File: src/rtl/video_tp_pkg.sv
// Shared types, pattern selectors and colour-bar table for the test-pattern generator.
package video_tp_pkg;

  typedef enum logic [1:0] {
    StIdle,
    StActive,
    StHblank,
    StVblank
  } tp_state_e;

  // Pattern selectors
  localparam logic [1:0] PatXRamp    = 2'd0;
  localparam logic [1:0] PatLineRamp = 2'd1;
  localparam logic [1:0] PatBars     = 2'd2;
  localparam logic [1:0] PatFrameCnt = 2'd3;

  // 100% colour bars, left to right: white, yellow, cyan, green, magenta, red, blue, black
  localparam logic [7:0] BarY [8] = '{8'hEB, 8'hD2, 8'hAA, 8'h91, 8'h6A, 8'h51, 8'h29, 8'h10};
  localparam logic [7:0] BarU [8] = '{8'h80, 8'h10, 8'hA6, 8'h36, 8'hCA, 8'h5A, 8'hF0, 8'h80};
  localparam logic [7:0] BarV [8] = '{8'h80, 8'h92, 8'h10, 8'h22, 8'hDE, 8'hF0, 8'h6E, 8'h80};

  // Byte to emit for the current beat given the selected pattern.
  function automatic logic [7:0] tp_pattern_byte(input logic [1:0]  pat,
                                                 input logic [11:0] x,
                                                 input logic [11:0] line,
                                                 input logic [7:0]  fcnt);
    logic [7:0] res;
    logic [2:0] bar;
    bar = x[10:8];
    res = 8'h00;
    unique case (pat)
      PatXRamp:    res = x[7:0];
      PatLineRamp: res = line[7:0];
      PatBars: begin
        // YUV422 byte order U, Y, V, Y
        unique case (x[1:0])
          2'd0:    res = BarU[bar];
          2'd2:    res = BarV[bar];
          default: res = BarY[bar];
        endcase
      end
      default:     res = fcnt;
    endcase
    return res;
  endfunction

endpackage

File: src/rtl/video_tp_stream_gen.sv
// AXI4-Stream YUV422 video test-pattern generator with line/frame blanking.
module video_tp_stream_gen
  import video_tp_pkg::*;
#(
  parameter int unsigned DW    = 8,
  parameter int unsigned CNT_W = 16
) (
  input  logic             ACLK,
  input  logic             ARESET,
  input  logic             enable_i,
  input  logic [11:0]      width_i,
  input  logic [11:0]      height_i,
  input  logic [15:0]      hblank_i,
  input  logic [23:0]      vblank_i,
  input  logic [1:0]       pattern_i,
  output logic [DW-1:0]    m_tdata,
  output logic             m_tvalid,
  input  logic             m_tready,
  output logic             m_tuser,
  output logic             m_tlast,
  output logic [DW/8-1:0]  m_tkeep,
  output logic [CNT_W-1:0] frame_cnt_o,
  output logic             busy_o
);

  tp_state_e        state_q, state_d;
  logic [11:0]      width_q, width_d;
  logic [11:0]      height_q, height_d;
  logic [15:0]      hblank_q, hblank_d;
  logic [23:0]      vblank_q, vblank_d;
  logic [1:0]       pattern_q, pattern_d;
  logic [11:0]      x_q, x_d;
  logic [11:0]      line_q, line_d;
  logic [23:0]      blank_q, blank_d;
  logic [CNT_W-1:0] frame_cnt_q, frame_cnt_d;

  logic cfg_ok;
  logic load_cfg;
  logic handshake;
  logic last_x;
  logic last_line;

  assign cfg_ok    = enable_i && (width_i >= 12'd2) && (height_i >= 12'd1);
  assign handshake = m_tvalid && m_tready;
  assign last_x    = (x_q == (width_q - 12'd1));
  assign last_line = (line_q == (height_q - 12'd1));

  // Next-state: frame/line sequencing, blank counting and config capture at frame start
  always_comb begin
    state_d     = state_q;
    width_d     = width_q;
    height_d    = height_q;
    hblank_d    = hblank_q;
    vblank_d    = vblank_q;
    pattern_d   = pattern_q;
    x_d         = x_q;
    line_d      = line_q;
    blank_d     = blank_q;
    frame_cnt_d = frame_cnt_q;
    load_cfg    = 1'b0;

    unique case (state_q)
      StIdle: begin
        if (cfg_ok) begin
          load_cfg = 1'b1;
          state_d  = StActive;
        end
      end
      StActive: begin
        if (handshake) begin
          if (last_x) begin
            x_d = 12'd0;
            if (last_line) begin
              state_d     = StVblank;
              blank_d     = vblank_q;
              frame_cnt_d = frame_cnt_q + CNT_W'(1);
            end else begin
              line_d = line_q + 12'd1;
              if (hblank_q != 16'd0) begin
                state_d = StHblank;
                blank_d = {8'd0, hblank_q};
              end
            end
          end else begin
            x_d = x_q + 12'd1;
          end
        end
      end
      StHblank: begin
        if (blank_q <= 24'd1) begin
          state_d = StActive;
        end else begin
          blank_d = blank_q - 24'd1;
        end
      end
      StVblank: begin
        // A zero vblank still spends one cycle here
        if (blank_q <= 24'd1) begin
          if (cfg_ok) begin
            load_cfg = 1'b1;
            state_d  = StActive;
          end else begin
            state_d = StIdle;
          end
        end else begin
          blank_d = blank_q - 24'd1;
        end
      end
      default: state_d = StIdle;
    endcase

    if (load_cfg) begin
      width_d   = {width_i[11:1], 1'b0};
      height_d  = height_i;
      hblank_d  = hblank_i;
      vblank_d  = vblank_i;
      pattern_d = pattern_i;
      x_d       = 12'd0;
      line_d    = 12'd0;
    end
  end

  // State register with synchronous reset
  always_ff @(posedge ACLK) begin
    if (ARESET) begin
      state_q     <= StIdle;
      width_q     <= 12'd0;
      height_q    <= 12'd0;
      hblank_q    <= 16'd0;
      vblank_q    <= 24'd0;
      pattern_q   <= 2'd0;
      x_q         <= 12'd0;
      line_q      <= 12'd0;
      blank_q     <= 24'd0;
      frame_cnt_q <= '0;
    end else begin
      state_q     <= state_d;
      width_q     <= width_d;
      height_q    <= height_d;
      hblank_q    <= hblank_d;
      vblank_q    <= vblank_d;
      pattern_q   <= pattern_d;
      x_q         <= x_d;
      line_q      <= line_d;
      blank_q     <= blank_d;
      frame_cnt_q <= frame_cnt_d;
    end
  end

  // Stream outputs decode from registered state; x only moves on handshake, so stalls hold them
  always_comb begin
    m_tvalid    = (state_q == StActive);
    m_tuser     = m_tvalid && (x_q == 12'd0) && (line_q == 12'd0);
    m_tlast     = m_tvalid && last_x;
    m_tkeep     = '1;
    m_tdata     = '0;
    if (m_tvalid) begin
      m_tdata = DW'(tp_pattern_byte(pattern_q, x_q, line_q, 8'(frame_cnt_q)));
    end
    busy_o      = (state_q != StIdle);
    frame_cnt_o = frame_cnt_q;
  end

endmodule

File: config.mk
export PLATFORM = ihp-sg13g2
export DESIGN_NAME = video_tp_stream_gen
export DESIGN_NICKNAME = d
export VERILOG_FILES = /design/src/rtl/video_tp_pkg.sv /design/src/rtl/video_tp_stream_gen.sv
export SDC_FILE = /design/constraint.sdc
export NUM_CORES = 1
export LEC_CHECK = 0
export ABC_AREA = 1
export ABC_CLOCK_PERIOD_IN_PS = 2200
export BUFFER_PORTS_ARGS = -buffer_cell sg13g2_buf_2
export CAP_MARGIN = 20
export CORE_ASPECT_RATIO = 0.9
export CORE_UTILIZATION = 30
export CTS_BUF_LIST = sg13g2_buf_8
export CTS_CLUSTER_DIAMETER = 60
export DETAILED_ROUTE_END_ITERATION = 10
export GPL_TIMING_DRIVEN = 0
export HOLD_SLACK_MARGIN = 0.06
export PLACE_DENSITY = 0.54
export RECOVER_POWER = 50
export SYNTH_ARGS = -nofsm -noshare
export SYNTH_HDL_FRONTEND = slang
export SYNTH_SLANG_ARGS = --single-unit
File: constraint.sdc
create_clock -name ACLK -period 2.2 [get_ports ACLK]
set_clock_uncertainty 0.1 [all_clocks]
set_input_delay 0.11 -clock ACLK [delete_from_list [all_inputs] [get_ports ACLK]]
set_output_delay 0.11 -clock ACLK [all_outputs]
set_load 0.005 [all_outputs]
Yosys cells after proc, flatten, opt, wreduce, memory -nomap -nowiden
Memories as Yosys holds them, arrays and structs flattened.
Index checks and enable logic that the tools add are counted.
W data, S select, Z words.
Word-level totals
  flip-flop bits (word level): 131
  word-level logic and storage cells: 89
  input bits: 70
  ROM bits: 192
  memories: 3
Operators by class
  reductions and logical operators: 21
  equality and inequality tests: 15
  order comparisons: 4
  muxes and demuxes: 28
  add/subtract/negate cells: 6
  bitwise operators: 2
Memories
  (name not given): words 8, bits a word 8, rd ports 1, clocked after memory_dff 0, wr ports 0, RTL line video_tp_pkg.sv:39  | default: res = BarY[bar];
  (name not given): words 8, bits a word 8, rd ports 1, clocked after memory_dff 0, wr ports 0, RTL line video_tp_pkg.sv:38  | 2'd2: res = BarV[bar];
  (name not given): words 8, bits a word 8, rd ports 1, clocked after memory_dff 0, wr ports 0, RTL line video_tp_pkg.sv:37  | 2'd0: res = BarU[bar];
Operators by type and width (number)
  $mux W24: 5
  $mux W8: 7
  $pmux W24 S2: 1
  $add A12 B1 Y12 const B: 2
  $eq A12 B12 Y1: 2
  $le A24 B1 Y1 const B: 1
  $logic_not A12 Y1: 2
  $pmux W8 S3: 1
  $sub A12 B1 Y12 const B: 2
  $sub A24 B1 Y24 const B: 1
  $add A16 B1 Y16 const B: 1
  $pmux W8 S2: 1
  $reduce_bool A16 Y1: 1
  $mux W2: 7
  $ge A12 B1 Y1 const B: 1
  $ge A12 B2 Y1 const B: 1
  $mux W12: 1
  $eq A2 B2 Y1 const B: 4
  $ne A2 B2 Y1 const B: 4
  $pmux W2 S4: 1
  $reduce_and A4 Y1: 2
  $logic_and A1 B1 Y1: 6
  $logic_not A2 Y1: 3
  $reduce_and A6 Y1: 1
  other kinds (12): 18

Logic depth before layout (Yosys ltp)
Gate-level depths: netlist (run 1).
  depth in word-level cells: 7
  gate-level depth with buffers: 22
  mapped depth without buffers: 19

Least setup slack after synthesis (run 1)
No wires, ideal clock.
  path kind: register to register
  from: register width_q[1]
  to: register blank_q[14]
  period minus slack after synthesis: 1845 ps
  required time: 1982 ps
  setup time: 118 ps
  buffers on the path: 2
  setup slack: 355 ps
  data arrival time: 1626 ps
  stages on the path, launching flop included: 20
  cells stage by stage: dfrbpq_1 nor2_2 nand3b_1 nor2_2 nand2b_2 nor2_2 nand2_2 nor2_2 inv_4 nand2_2 o21ai_1 nor2_2 nand3_1 nand2_2 nand3_1 buf_4 buf_16 nand2_2 nand2_2 nor2_2
Between the ends
  longest elaborated chain between the ends: 4
Ends and longest elaborated chain
  from (decl): RTL line video_tp_stream_gen.sv:27  | logic [11:0] width_q, width_d;
  from (signal assigned): RTL line video_tp_stream_gen.sv:138  | width_q <= width_d;
  $sub A12 B1 Y12: RTL line video_tp_stream_gen.sv:45  | assign last_x = (x_q == (width_q - 12'd1));
  $eq A12 B12 Y1: RTL line video_tp_stream_gen.sv:45
  $ne A2 B1 Y1 (no source line)
  $reduce_and A5 Y1 (no source line)
  to (signal assigned): RTL line video_tp_stream_gen.sv:145  | blank_q <= blank_d;
  to (decl): RTL line video_tp_stream_gen.sv:34  | logic [23:0] blank_q, blank_d;
No other way between the ends.
A chain may end at the register's enable or synchronous reset.

Worst setup path in the final report (run 1)
  from: register height_q[1]
  to: register blank_q[2]
Between the ends
  longest elaborated chain between the ends: 6
Ends and longest elaborated chain
  from (decl): RTL line video_tp_stream_gen.sv:28  | logic [11:0] height_q, height_d;
  from (signal assigned): RTL line video_tp_stream_gen.sv:139  | height_q <= height_d;
  $sub A12 B1 Y12 (*): RTL line video_tp_stream_gen.sv:46  | assign last_line = (line_q == (height_q - 12'd1));
  $eq A12 B12 Y1 (*): RTL line video_tp_stream_gen.sv:46
  $mux W24: RTL line video_tp_stream_gen.sv:73  | if (last_line) begin
  $mux W24: RTL line video_tp_stream_gen.sv:71  | if (last_x) begin
  $mux W24: RTL line video_tp_stream_gen.sv:70  | if (handshake) begin
  $pmux W24 S2: RTL line video_tp_stream_gen.sv:62  | unique case (state_q)
Mark *: on every way between the ends. The rest lies on a longest branch, timed or not. The select of a mux whose other input is x is not followed.

==> impl_metrics.yaml, run 1 <==
floorplanning:
  dieArea_mm2: 0.06886
  placement_rows: 56
  die_width_um: 274.7
  die_h_um: 250.7
  taps: 0
  core_mm2: 0.05060
  pin_count: 99
  initial_core_util: 0.3065
place:
  dp.cells: 1425
  dpl-instance-area_mm2: 0.01769
  dp_hpwl_um: 29180
  dp_slack_ns: -0.5112
  io_buffers: 96
  place_congestion: 0.5030
timing:
  timing.fmax_ghz: 0.4649
  rsz0062_at_grt: "true"
  fin_crit_ns: 2.151
  slew_headroom: 0.8542
  setup_tns_ns: 0
  slew_viol_final: 0
  hold_ws_ns: 0.1046
  hold_violations: 0
  drv_fanout: 1
  worstMarginPinSlew_ns: 0.3656
  fin_ws_ns: 0.04894
  finalSetupViolCount: 0
  min_period_over_period: 0.9778
yosys:
  synth_seq_area_share: 0.4138
  synthSimpleGateAreaFrac: 0.2873
  synth_top_cell_area_share: 0.4138
  ys_seq_elements: 131
  synth-compound-area-share: 0.1405
  ys_warn_count: 1
  syn_area_mm2: 0.01551
  synth_comb_area_leader: "simple AND/OR/NAND/NOR gates"
  synth_xor_area_frac: 0.05054
  synth_mux_area_frac: 0
  synth_top_cell_by_area: "dfrbpq_1"
  syn_avg_cell_area_um2: 13.50
  yosysUniqueCellTypes: 34
  synthTopCellsByArea: "dfrbpq_1, nand2_1, a21oi_1"
  syn_inst: 1149
power_and_ir_drop:
  ir_drop_uv: 13550
  pwr_density_cell_mw_per_mm2: 437.2
  leakage_nw: 1973
  p_total_mw: 9.087
run:
  maxCapViolations: 0
detailed_routing:
  wl_per_cell_um: 23.68
  wl_metal3_um: 17240
  ant_nets: 0
  drt_pass1_iterations: 5
  wl_metal4_um: 822
  drt-total-wl_um: 37660
  wl_metal2_um: 19580
  via_per_inst: 5.260
  drcViolationCount: 0
  vias: 8364
  dr.first_iter.drc_count: 338
clock_network:
  cts-root-buf: "buf_8"
  cts_tree: "built"
  cts_inserted_buffers: 49
  cts.sinks: 131
  ctsHtreeMaxLevel: 5
  cts_buffer_depth: 3
  clkTransAtPathRegs_ns: 0.03
  clock_latency_ns: 0.31
critical_path:
  end_kind: "register"
  slowest_stage: "dfrbpq_2"
  worstSetupPathType: "register to register"
  cp.arrival_ns: 2.23
  crit_buf_inv: 6
  cp_top_family: "simple AND/OR/NAND/NOR gates"
  crit_path_max_incr_delay_ns: 0.19
  path_cells: "nor2_2 > nand4_1 > buf_2 > nor3_2 > nand3_1 > buf_4 > nor2_2 > nand2b_2 > nand3_1 > nand2_1 > nor2_2 > nand2_2 > buf_8 > nand3_1 > nand3_1 > buf_8 > buf_16 > buf_16 > nand2_2 > nand2_2 > nor2_2"
  start_kind: "register"
  worstPathRequired_ns: 2.28
  crit_fanout: 8
layout:
  syn_to_final_growth_pct: 34.01
  drive_above_1_share: 0.2082
  antenna_cells: 0
  finalNonFillerCells: 1590
  final_cell_area_mm2: 0.02078
  layout_common_cells: "nand2_1, inv_1, tiehi"
  postLayoutCoreUtil: 0.4108
  final_common_cell: "nand2_1"
  layout.nets: 1659
status:
  failed_checks: "fanout limit"
  status: "finished with violations"
global_routing:
  grt_max_degree: 17
  track_usage: 0.07094
  grt-ovfl-total: 0
  antenna_found_initial: 0
  grt_pass1_vias: 8458
  grt_pass1_wl_um: 56660
worst_hold_path:
  hold_class: "primary input to register"
## Yosys cell counts
cell,n
nor2b_1,9
a21oi_1,125
nor2_2,45
nand3_1,63
nand2b_1,7
nor3_2,1
tiehi,1
nand2_1,169
and2_1,9
nor4_1,13
nor2b_2,8
nor2_1,89
a22oi_1,1
and4_1,1
buf_4,4
nor4_2,1
buf_8,11
o21ai_1,103
xnor2_1,42
nor3_1,25
buf_2,17
inv_2,1
inv_4,2
nand2_2,52
a21o_1,1
nand4_1,14
xor2_1,12
nand2b_2,2
buf_1,30
nand3b_1,2
buf_16,3
inv_1,149
a221oi_1,6
dfrbpq_1,131
## worst paths after layout
check | startpoint | endpoint | slack (ns) | depth (start not counted)
setup / recovery | height_q[1] | blank_q[2] | 0.05 | 21
hold / removal | m_tready | x_q[7] | 0.10 | 4
setup reg to reg | height_q[1] | blank_q[2] | 0.05 | 21
hold reg to reg | frame_cnt_o[15] | frame_cnt_o[15] | 0.22 | 2
## routing by layer
layer / share of wire / vias up / GRT usage
Metal5: 0.00035 / - / 0
Metal2: 0.52 / 3693 / 0.1692
Metal3: 0.46 / 130 / 0.1193
Metal1: - / 4538 / -
Metal4: 0.022 / 3 / 0.0005707
## worst min-delay path: stages
cell	delay [ns]
buf_2	0.06
inv_1	0.10
nor3_1	0.09
nor3_1	0.07
## report_power, final
| part | internal [mW] | total (mW) | switching (mW) |
|---|---|---|---|
| Clock | 1.63 | 2.46 | 0.833 |
| Combinational | 1.25 | 2.73 | 1.49 |
| Sequential | 3.71 | 3.89 | 0.176 |
## cell type report
| cell class | count | area [um2] |
|---|---|---|
| Fill cell | 3275 | 29820 |
| Timing Repair Buffer | 259 | 3023 |
| Tie cell | 132 | 958.0 |
| Clock inverter | 3 | 16.33 |
| Multi-Input combinational cell | 800 | 7501 |
| Buffer | 64 | 856.4 |
| Clock buffer | 49 | 1156 |
| Inverter | 152 | 845.5 |
| Sequential cell | 131 | 6428 |
## sequential cells by signal, indices dropped and copies added (netlist names)
| name | count |
|---|---|
| pattern_q | 2 |
| vblank_q | 24 |
| width_q | 11 |
| hblank_q | 16 |
| blank_q | 24 |
| frame_cnt_o | 16 |
| x_q | 12 |
| height_q | 12 |
| state_q | 2 |
| line_q | 12 |
## kinds of logic after synthesis
| family | after synthesis |
|---|---|
| other | 1 |
| AND/OR/NAND/NOR | 510 |
| AO/OA/AOI/OAI | 236 |
| buffers and inverters | 217 |
| XOR/XNOR | 54 |
| flip-flops | 131 |
## timing repair
action | CTS | global route
gates cloned | 0 | 0
pin swaps | 12 | 32
resized for setup | 39 | 58
hold endpoints to repair | 67 | 0
setup buffers | 16 | 32
hold buffers | 66 | 0
setup endpoints to repair | 108 | 110
No activity file was read; power rests on OpenSTA's default activity.
==> inputs of run 2 (changes only) <==
--- a/config.mk
+++ b/config.mk
@@ -16,7 +16,6 @@
 export DETAILED_ROUTE_END_ITERATION = 10
 export GPL_TIMING_DRIVEN = 0
 export HOLD_SLACK_MARGIN = 0.06
-export PLACE_DENSITY = 0.54
 export RECOVER_POWER = 50
 export SYNTH_ARGS = -nofsm -noshare
 export SYNTH_HDL_FRONTEND = slang
==> run 2 against run 1 <==
Effect of this change:
- register-to-register slack worse by 0.04 ns
- critical path depth down 4
- via count up 1.4%
- largest cell class unchanged
- sequential share of layout area about the same
- largest power group unchanged
- first-iteration DRC count up 11%
- fmax down 1.8%
- worst setup slack worse by 0.040 ns
- power down 0.60%
- the flow still finishes with violations (fanout limit)
- combinational power down 2%
==> impl_metrics.yaml, run 2 (synthesis gave the netlist of run 1 again) <==
power_and_ir_drop:
  leakage_nw: 1985
  pwr_density_cell_mw_per_mm2: 434.0
  p_total_mw: 9.033
  ir_drop_uv: 11520
floorplanning:
  die_h_um: 250.7
  dieArea_mm2: 0.06886
  pin_count: 99
  die_width_um: 274.7
  placement_rows: 56
  core_mm2: 0.05060
  initial_core_util: 0.3065
  taps: 0
global_routing:
  grt_pass1_vias: 8485
  antenna_found_initial: 0
  grt-ovfl-total: 0
  grt_pass1_wl_um: 56460
  track_usage: 0.07038
  grt_max_degree: 17
timing:
  hold_violations: 0
  timing.fmax_ghz: 0.4564
  min_period_over_period: 0.9959
  rsz0062_at_grt: "true"
  fin_crit_ns: 2.191
  hold_ws_ns: 0.1019
  drv_fanout: 1
  finalSetupViolCount: 0
  slew_viol_final: 0
  slew_headroom: 0.8329
  worstMarginPinSlew_ns: 0.4190
clock_network:
  cts-root-buf: "buf_8"
  clock_latency_ns: 0.30
  cts_inserted_buffers: 49
  cts.sinks: 131
  cts_tree: "built"
  clkTransAtPathRegs_ns: 0.03
  cts_buffer_depth: 3
  ctsHtreeMaxLevel: 5
detailed_routing:
  vias: 8477
  ant_nets: 0
  drt-total-wl_um: 37260
  via_per_inst: 5.358
  drt_pass1_iterations: 5
  drcViolationCount: 0
  dr.first_iter.drc_count: 376
  wl_per_cell_um: 23.55
critical_path:
  crit_start: "width_q[1]"
  path_cells: "nor2_2 > nand3b_1 > nor2_1 > buf_1 > xnor2_1 > xnor2_1 > nand4_1 > nor2_1 > nand3b_1 > nor3_1 > nand2b_2 > buf_8 > inv_8 > buf_16 > buf_16 > nand2_2 > a21oi_2"
  worstSetupPathType: "register to register"
  worstPathRequired_ns: 2.26
  timing.rr.start: "width_q[1]"
  crit_path_max_incr_delay_ns: 0.27
  start_kind: "register"
  slowest_stage: "nor3_1"
  end_kind: "register"
  cp.arrival_ns: 2.25
  crit_fanout: 8
place:
  place_congestion: 0.5147
  dp_hpwl_um: 29060
  io_buffers: 96
  dp.cells: 1425
layout:
  finalNonFillerCells: 1582
  layout.nets: 1651
  antenna_cells: 0
  layout_common_cells: "inv_1, nand2_1, tiehi"
  drive_above_1_share: 0.2187
  syn_to_final_growth_pct: 34.20
  final_common_cell: "inv_1"
  reg.largest.list: "blank_q (24), vblank_q (24)"
worst_hold_path:
  hp-start: "m_tready"
  hold_class: "primary input to register"
run:
  maxCapViolations: 0
status:
  status: "finished with violations"
  failed_checks: "fanout limit"
-- run 2: final cells by class --
class / instances / area [um2]
multi-input cells: 800 / 7575
plain buffers: 63 / 841.9
clock inverters: 3 / 16.33
fillers: 3198 / 29790
repair buffers: 252 / 2988
flip-flops and latches: 131 / 6428
inverters: 152 / 849.1
tie cells: 132 / 958.0
clock buffers: 49 / 1156
-- run 2: what timing repair did --
item                       CTS  global route
hold buffers                66             0
gates resized for setup     46            76
setup buffers               26            16
hold endpoints to repair    67             0
setup endpoints to repair  110           116
pin swaps                   16            35
-- run 2: power by group --
part | internal (mW) | switching [mW]
Combinational | 1.19 | 1.48
Clock | 1.63 | 0.843
Sequential | 3.71 | 0.176
-- run 2: path summary, 6_finish.rpt --
check | to | slack, ns | cells past startpoint
min reg2reg | x_q[6] | 0.23 | 2
max reg2reg | frame_cnt_o[13] | 0.009 | 17
min | x_q[7] | 0.10 | 4
max | frame_cnt_o[13] | 0.009 | 17
-- run 2: per-layer routing --
metal   routed length, um  global-route usage  up-vias
Metal5                 50                   0        -
Metal3              16850              0.1166      184
Metal2              19310              0.1705     3758
Metal4               1052           0.0002536        5
Metal1                  -                   -     4530
-- run 2: through the flow --
stage / worst slack (ns) / util / TNS (ns) / area, um2
floorplan: 0.3554 / - / 0 / 16460
global placement: 0.02316 / 0.3425 / 0 / 17330
detailed placement: -0.4075 / 0.3495 / -29.40 / 17690
CTS: -0.009833 / 0.4031 / -0.04403 / 20400
global route: -0.1607 / 0.4113 / -9.567 / 20810
finish: 0.009059 / 0.4113 / 0 / 20810
-- run 2: worst max-delay path: cells and delay by family, from the launching register on --
kind                   cells  cell delay (ns)
AO/OA/AOI/OAI              1             0.07
buffers and inverters      5             0.38
AND/OR/NAND/NOR            9             1.08
flip-flops                 1             0.21
XOR/XNOR                   2             0.20
==> inputs of run 3 (changes only) <==
--- a/config.mk
+++ b/config.mk
@@ -5,7 +5,6 @@
 export SDC_FILE = /design/constraint.sdc
 export NUM_CORES = 1
 export LEC_CHECK = 0
-export ABC_AREA = 1
 export ABC_CLOCK_PERIOD_IN_PS = 2200
 export BUFFER_PORTS_ARGS = -buffer_cell sg13g2_buf_2
 export CAP_MARGIN = 20
==> run 3 against run 2 <==
Effect of this change:
- the run ends with fanout limit, setup timing unresolved
- register-to-register slack lost 0.09 ns
- critical path depth shrank 3
- combinational power shrank 34%
- largest power group unchanged
- highest routed layer unchanged
==> impl_metrics.yaml, run 3 <==
place:
  place_congestion: 0.5178
  dp_hpwl_um: 31050
  io_buffers: 95
critical_path:
  rr_worst_depth: 14
  crit_start: "height_q[0]"
  worstPathRequired_ns: 2.26
  crit_path_max_incr_delay_ns: 0.26
  reg2reg_to: "blank_q[19]"
  cpMostUsedCell: "a221oi_1"
  rrSetupSlack_ns: -0.08
  end_kind: "register"
  endpoint: "blank_q[19]"
  worstSetupPathType: "register to register"
  crit_cells: 14
  timing.rr.start: "height_q[0]"
  cp.arrival_ns: 2.35
  crit_buf_inv: 6
  cp_top_family: "compound AO/OA/AOI/OAI gates"
  path_cells: "or4_1 > o21ai_1 > nand4_1 > a221oi_1 > buf_2 > nand4_1 > buf_2 > a221oi_1 > buf_4 > buf_8 > buf_16 > buf_16 > o21ai_1 > a221oi_1"
  slowest_stage: "or4_1"
  crit_fanout: 4
  start_kind: "register"
clock_network:
  ctsHtreeMaxLevel: 5
  cts_buffer_depth: 3
  clock_latency_ns: 0.31
  cts_tree: "built"
  clkTransAtPathRegs_ns: 0.03
  cts_inserted_buffers: 49
  cts-root-buf: "buf_8"
  cts.sinks: 131
yosys:
  ys_warn_count: 1
  synth_top_cell_area_share: 0.4272
  ys_seq_elements: 131
  yosysMostFrequentCell: "nand2_1"
  synth_common_cells: "nand2_1, dfrbpq_1, a21oi_1"
  yosysUniqueCellTypes: 36
  syn_area_mm2: 0.01502
  ys.flop_type: "dfrbpq_1"
  synthTopCellsByArea: "dfrbpq_1, nand2_1, a21oi_1"
  synth_seq_area_share: 0.4272
  syn_avg_cell_area_um2: 14.77
  synth_top_cell_by_area: "dfrbpq_1"
  syn_inst: 1017
run:
  maxCapViolations: 0
detailed_routing:
  drt-total-wl_um: 40790
  via_per_inst: 5.753
  drt_pass1_iterations: 4
  dr.first_iter.drc_count: 406
  wl_per_cell_um: 27.63
  wl_metal3_um: 19580
  vias: 8492
  wl_metal2_um: 19680
  drcViolationCount: 0
  ant_nets: 0
  wl_metal4_um: 1442
layout:
  layout.nets: 1545
  reg.largest.list: "blank_q (24), vblank_q (24)"
  n_fill_cell: 3008
  layout_common_cells: "nand2_1, buf_1, tiehi"
  postLayoutCoreUtil: 0.4240
  antenna_cells: 0
  drive_above_1_share: 0.1701
  final_common_cell: "nand2_1"
  syn_to_final_growth_pct: 38.01
floorplanning:
  pin_count: 99
  core_mm2: 0.04890
  initial_core_util: 0.3072
  taps: 0
  placement_rows: 55
  die_h_um: 247.3
  die_width_um: 270.9
  dieArea_mm2: 0.06699
timing:
  fin_ws_ns: -0.08499
  timing.fmax_ghz: 0.4376
  finalSetupViolCount: 60
  fin_crit_ns: 2.285
  rsz0062_at_grt: "true"
  worstMarginPinSlew_ns: 0.3651
  min_period_over_period: 1.039
  hold_ws_ns: 0.1069
  hold_violations: 0
  slew_viol_final: 0
  slew_headroom: 0.8544
  drv_fanout: 1
power_and_ir_drop:
  leakage_nw: 1891
  ir_drop_uv: 8657
  pwr_density_cell_mw_per_mm2: 377.6
global_routing:
  grt_max_degree: 17
  grt_pass1_wl_um: 60600
  grt_pass1_vias: 8542
  antenna_found_initial: 0
  track_usage: 0.07825
  grt-ovfl-total: 0
worst_hold_path:
  hp-start: "m_tready"
  hold_class: "primary input to register"
status:
  status: "finished with violations"
  failed_checks: "fanout limit, setup timing"
==> run 3: changes by cell type after synthesis, moves of 17 or more <==
cell      change
inv_1       -119
nand2_2      -48
nor2_2       -44
buf_1        +37
nor2_1       -36
o21ai_1      -34
nand3_1      -33
nand2_1      +22
or3_1        +20
a21o_1       +18
mux2_1       +18
nand3b_1     +17
==> run 3: worst min path at each step <==
stage | endpoint | slack, ns | cells past startpoint
final | x_q[10] | 0.11 | 5
after global routing | x_q[9] | 0.11 | 4
after CTS | state_q[0] | 0.08 | 5
after detailed placement | hblank_q[12] | 0.19 | 3
after global placement | vblank_q[21] | 0.18 | 3
after floorplan | hblank_q[0] | 0.12 | 2
==> run 3: timing repair <==
action / CTS / global route
resized for setup: 64 / 72
setup buffers: 45 / 28
pin swaps: 32 / 43
setup endpoints to repair: 128 / 104
cloned: 0 / 0
hold buffers: 66 / 0
hold endpoints to repair: 66 / 0
==> run 3: metal layers <==
layer | vias up | part of all wire | GRT usage
Metal2 | 3839 | 0.48 | 0.1748
Metal3 | 253 | 0.48 | 0.1400
Metal1 | 4388 | - | -
Metal4 | 12 | 0.035 | 0.0008277
Metal5 | - | 0.0020 | 0
==> run 3: metrics by stage <==
stage          power, mW  std cells  instance area [um2]  worst slack (ns)  setup TNS (ns)
2_1_floorplan      4.586       1148                15970            0.2586               0
3_3_place_gp       4.931       1243                16840          -0.09848          -2.514
3_5_place_dp       5.027       1303                17270           -0.6179          -27.74
4_1_cts            7.709       1459                20190          -0.03557         -0.1965
5_1_grt            8.117       1476                20730           -0.1925          -13.60
6_report           7.828       1476                20730          -0.08499          -2.011
==> run 3: logic make-up (layout without fill, tap and decap cells) <==
| family | Yosys count | count (layout) | share of synthesized area |
|---|---|---|---|
| AOI/OAI and AO/OA | 222 | 222 | 0.1446 |
| other | 1 | 132 | 0.0004831 |
| and+or+nand+nor | 467 | 467 | 0.2749 |
| buffers and inverters | 131 | 459 | 0.07633 |
| muxes | 24 | 24 | 0.03696 |
| DFF | 131 | 131 | 0.4272 |
| xor gates and xnor gates | 41 | 41 | 0.03961 |
==> run 3: cell type report <==
type	instances	area, um2	area share
Tie cell	132	958.0	0.04621
Clock inverter	3	16.33	0.0007876
Inverter	31	172.4	0.008314
Clock buffer	49	1156	0.05575
Sequential cell	131	6432	0.3102
Multi-Input combinational cell	754	7584	0.3658
Buffer	90	990.7	0.04778
Timing Repair Buffer	286	3424	0.1651
==> run 3: power breakdown <==
group	internal, mW	total, mW	switching (mW)
registers	3.48	3.58	0.102
logic	0.817	1.77	0.955
clock network	1.63	2.47	0.841
==> run 3: worst min-delay path, delay by kind of cell <==
family | cells | cell delay [ns]
AND/OR/NAND/NOR | 3 | 0.22
buffers and inverters | 1 | 0.07
XOR/XNOR | 1 | 0.07
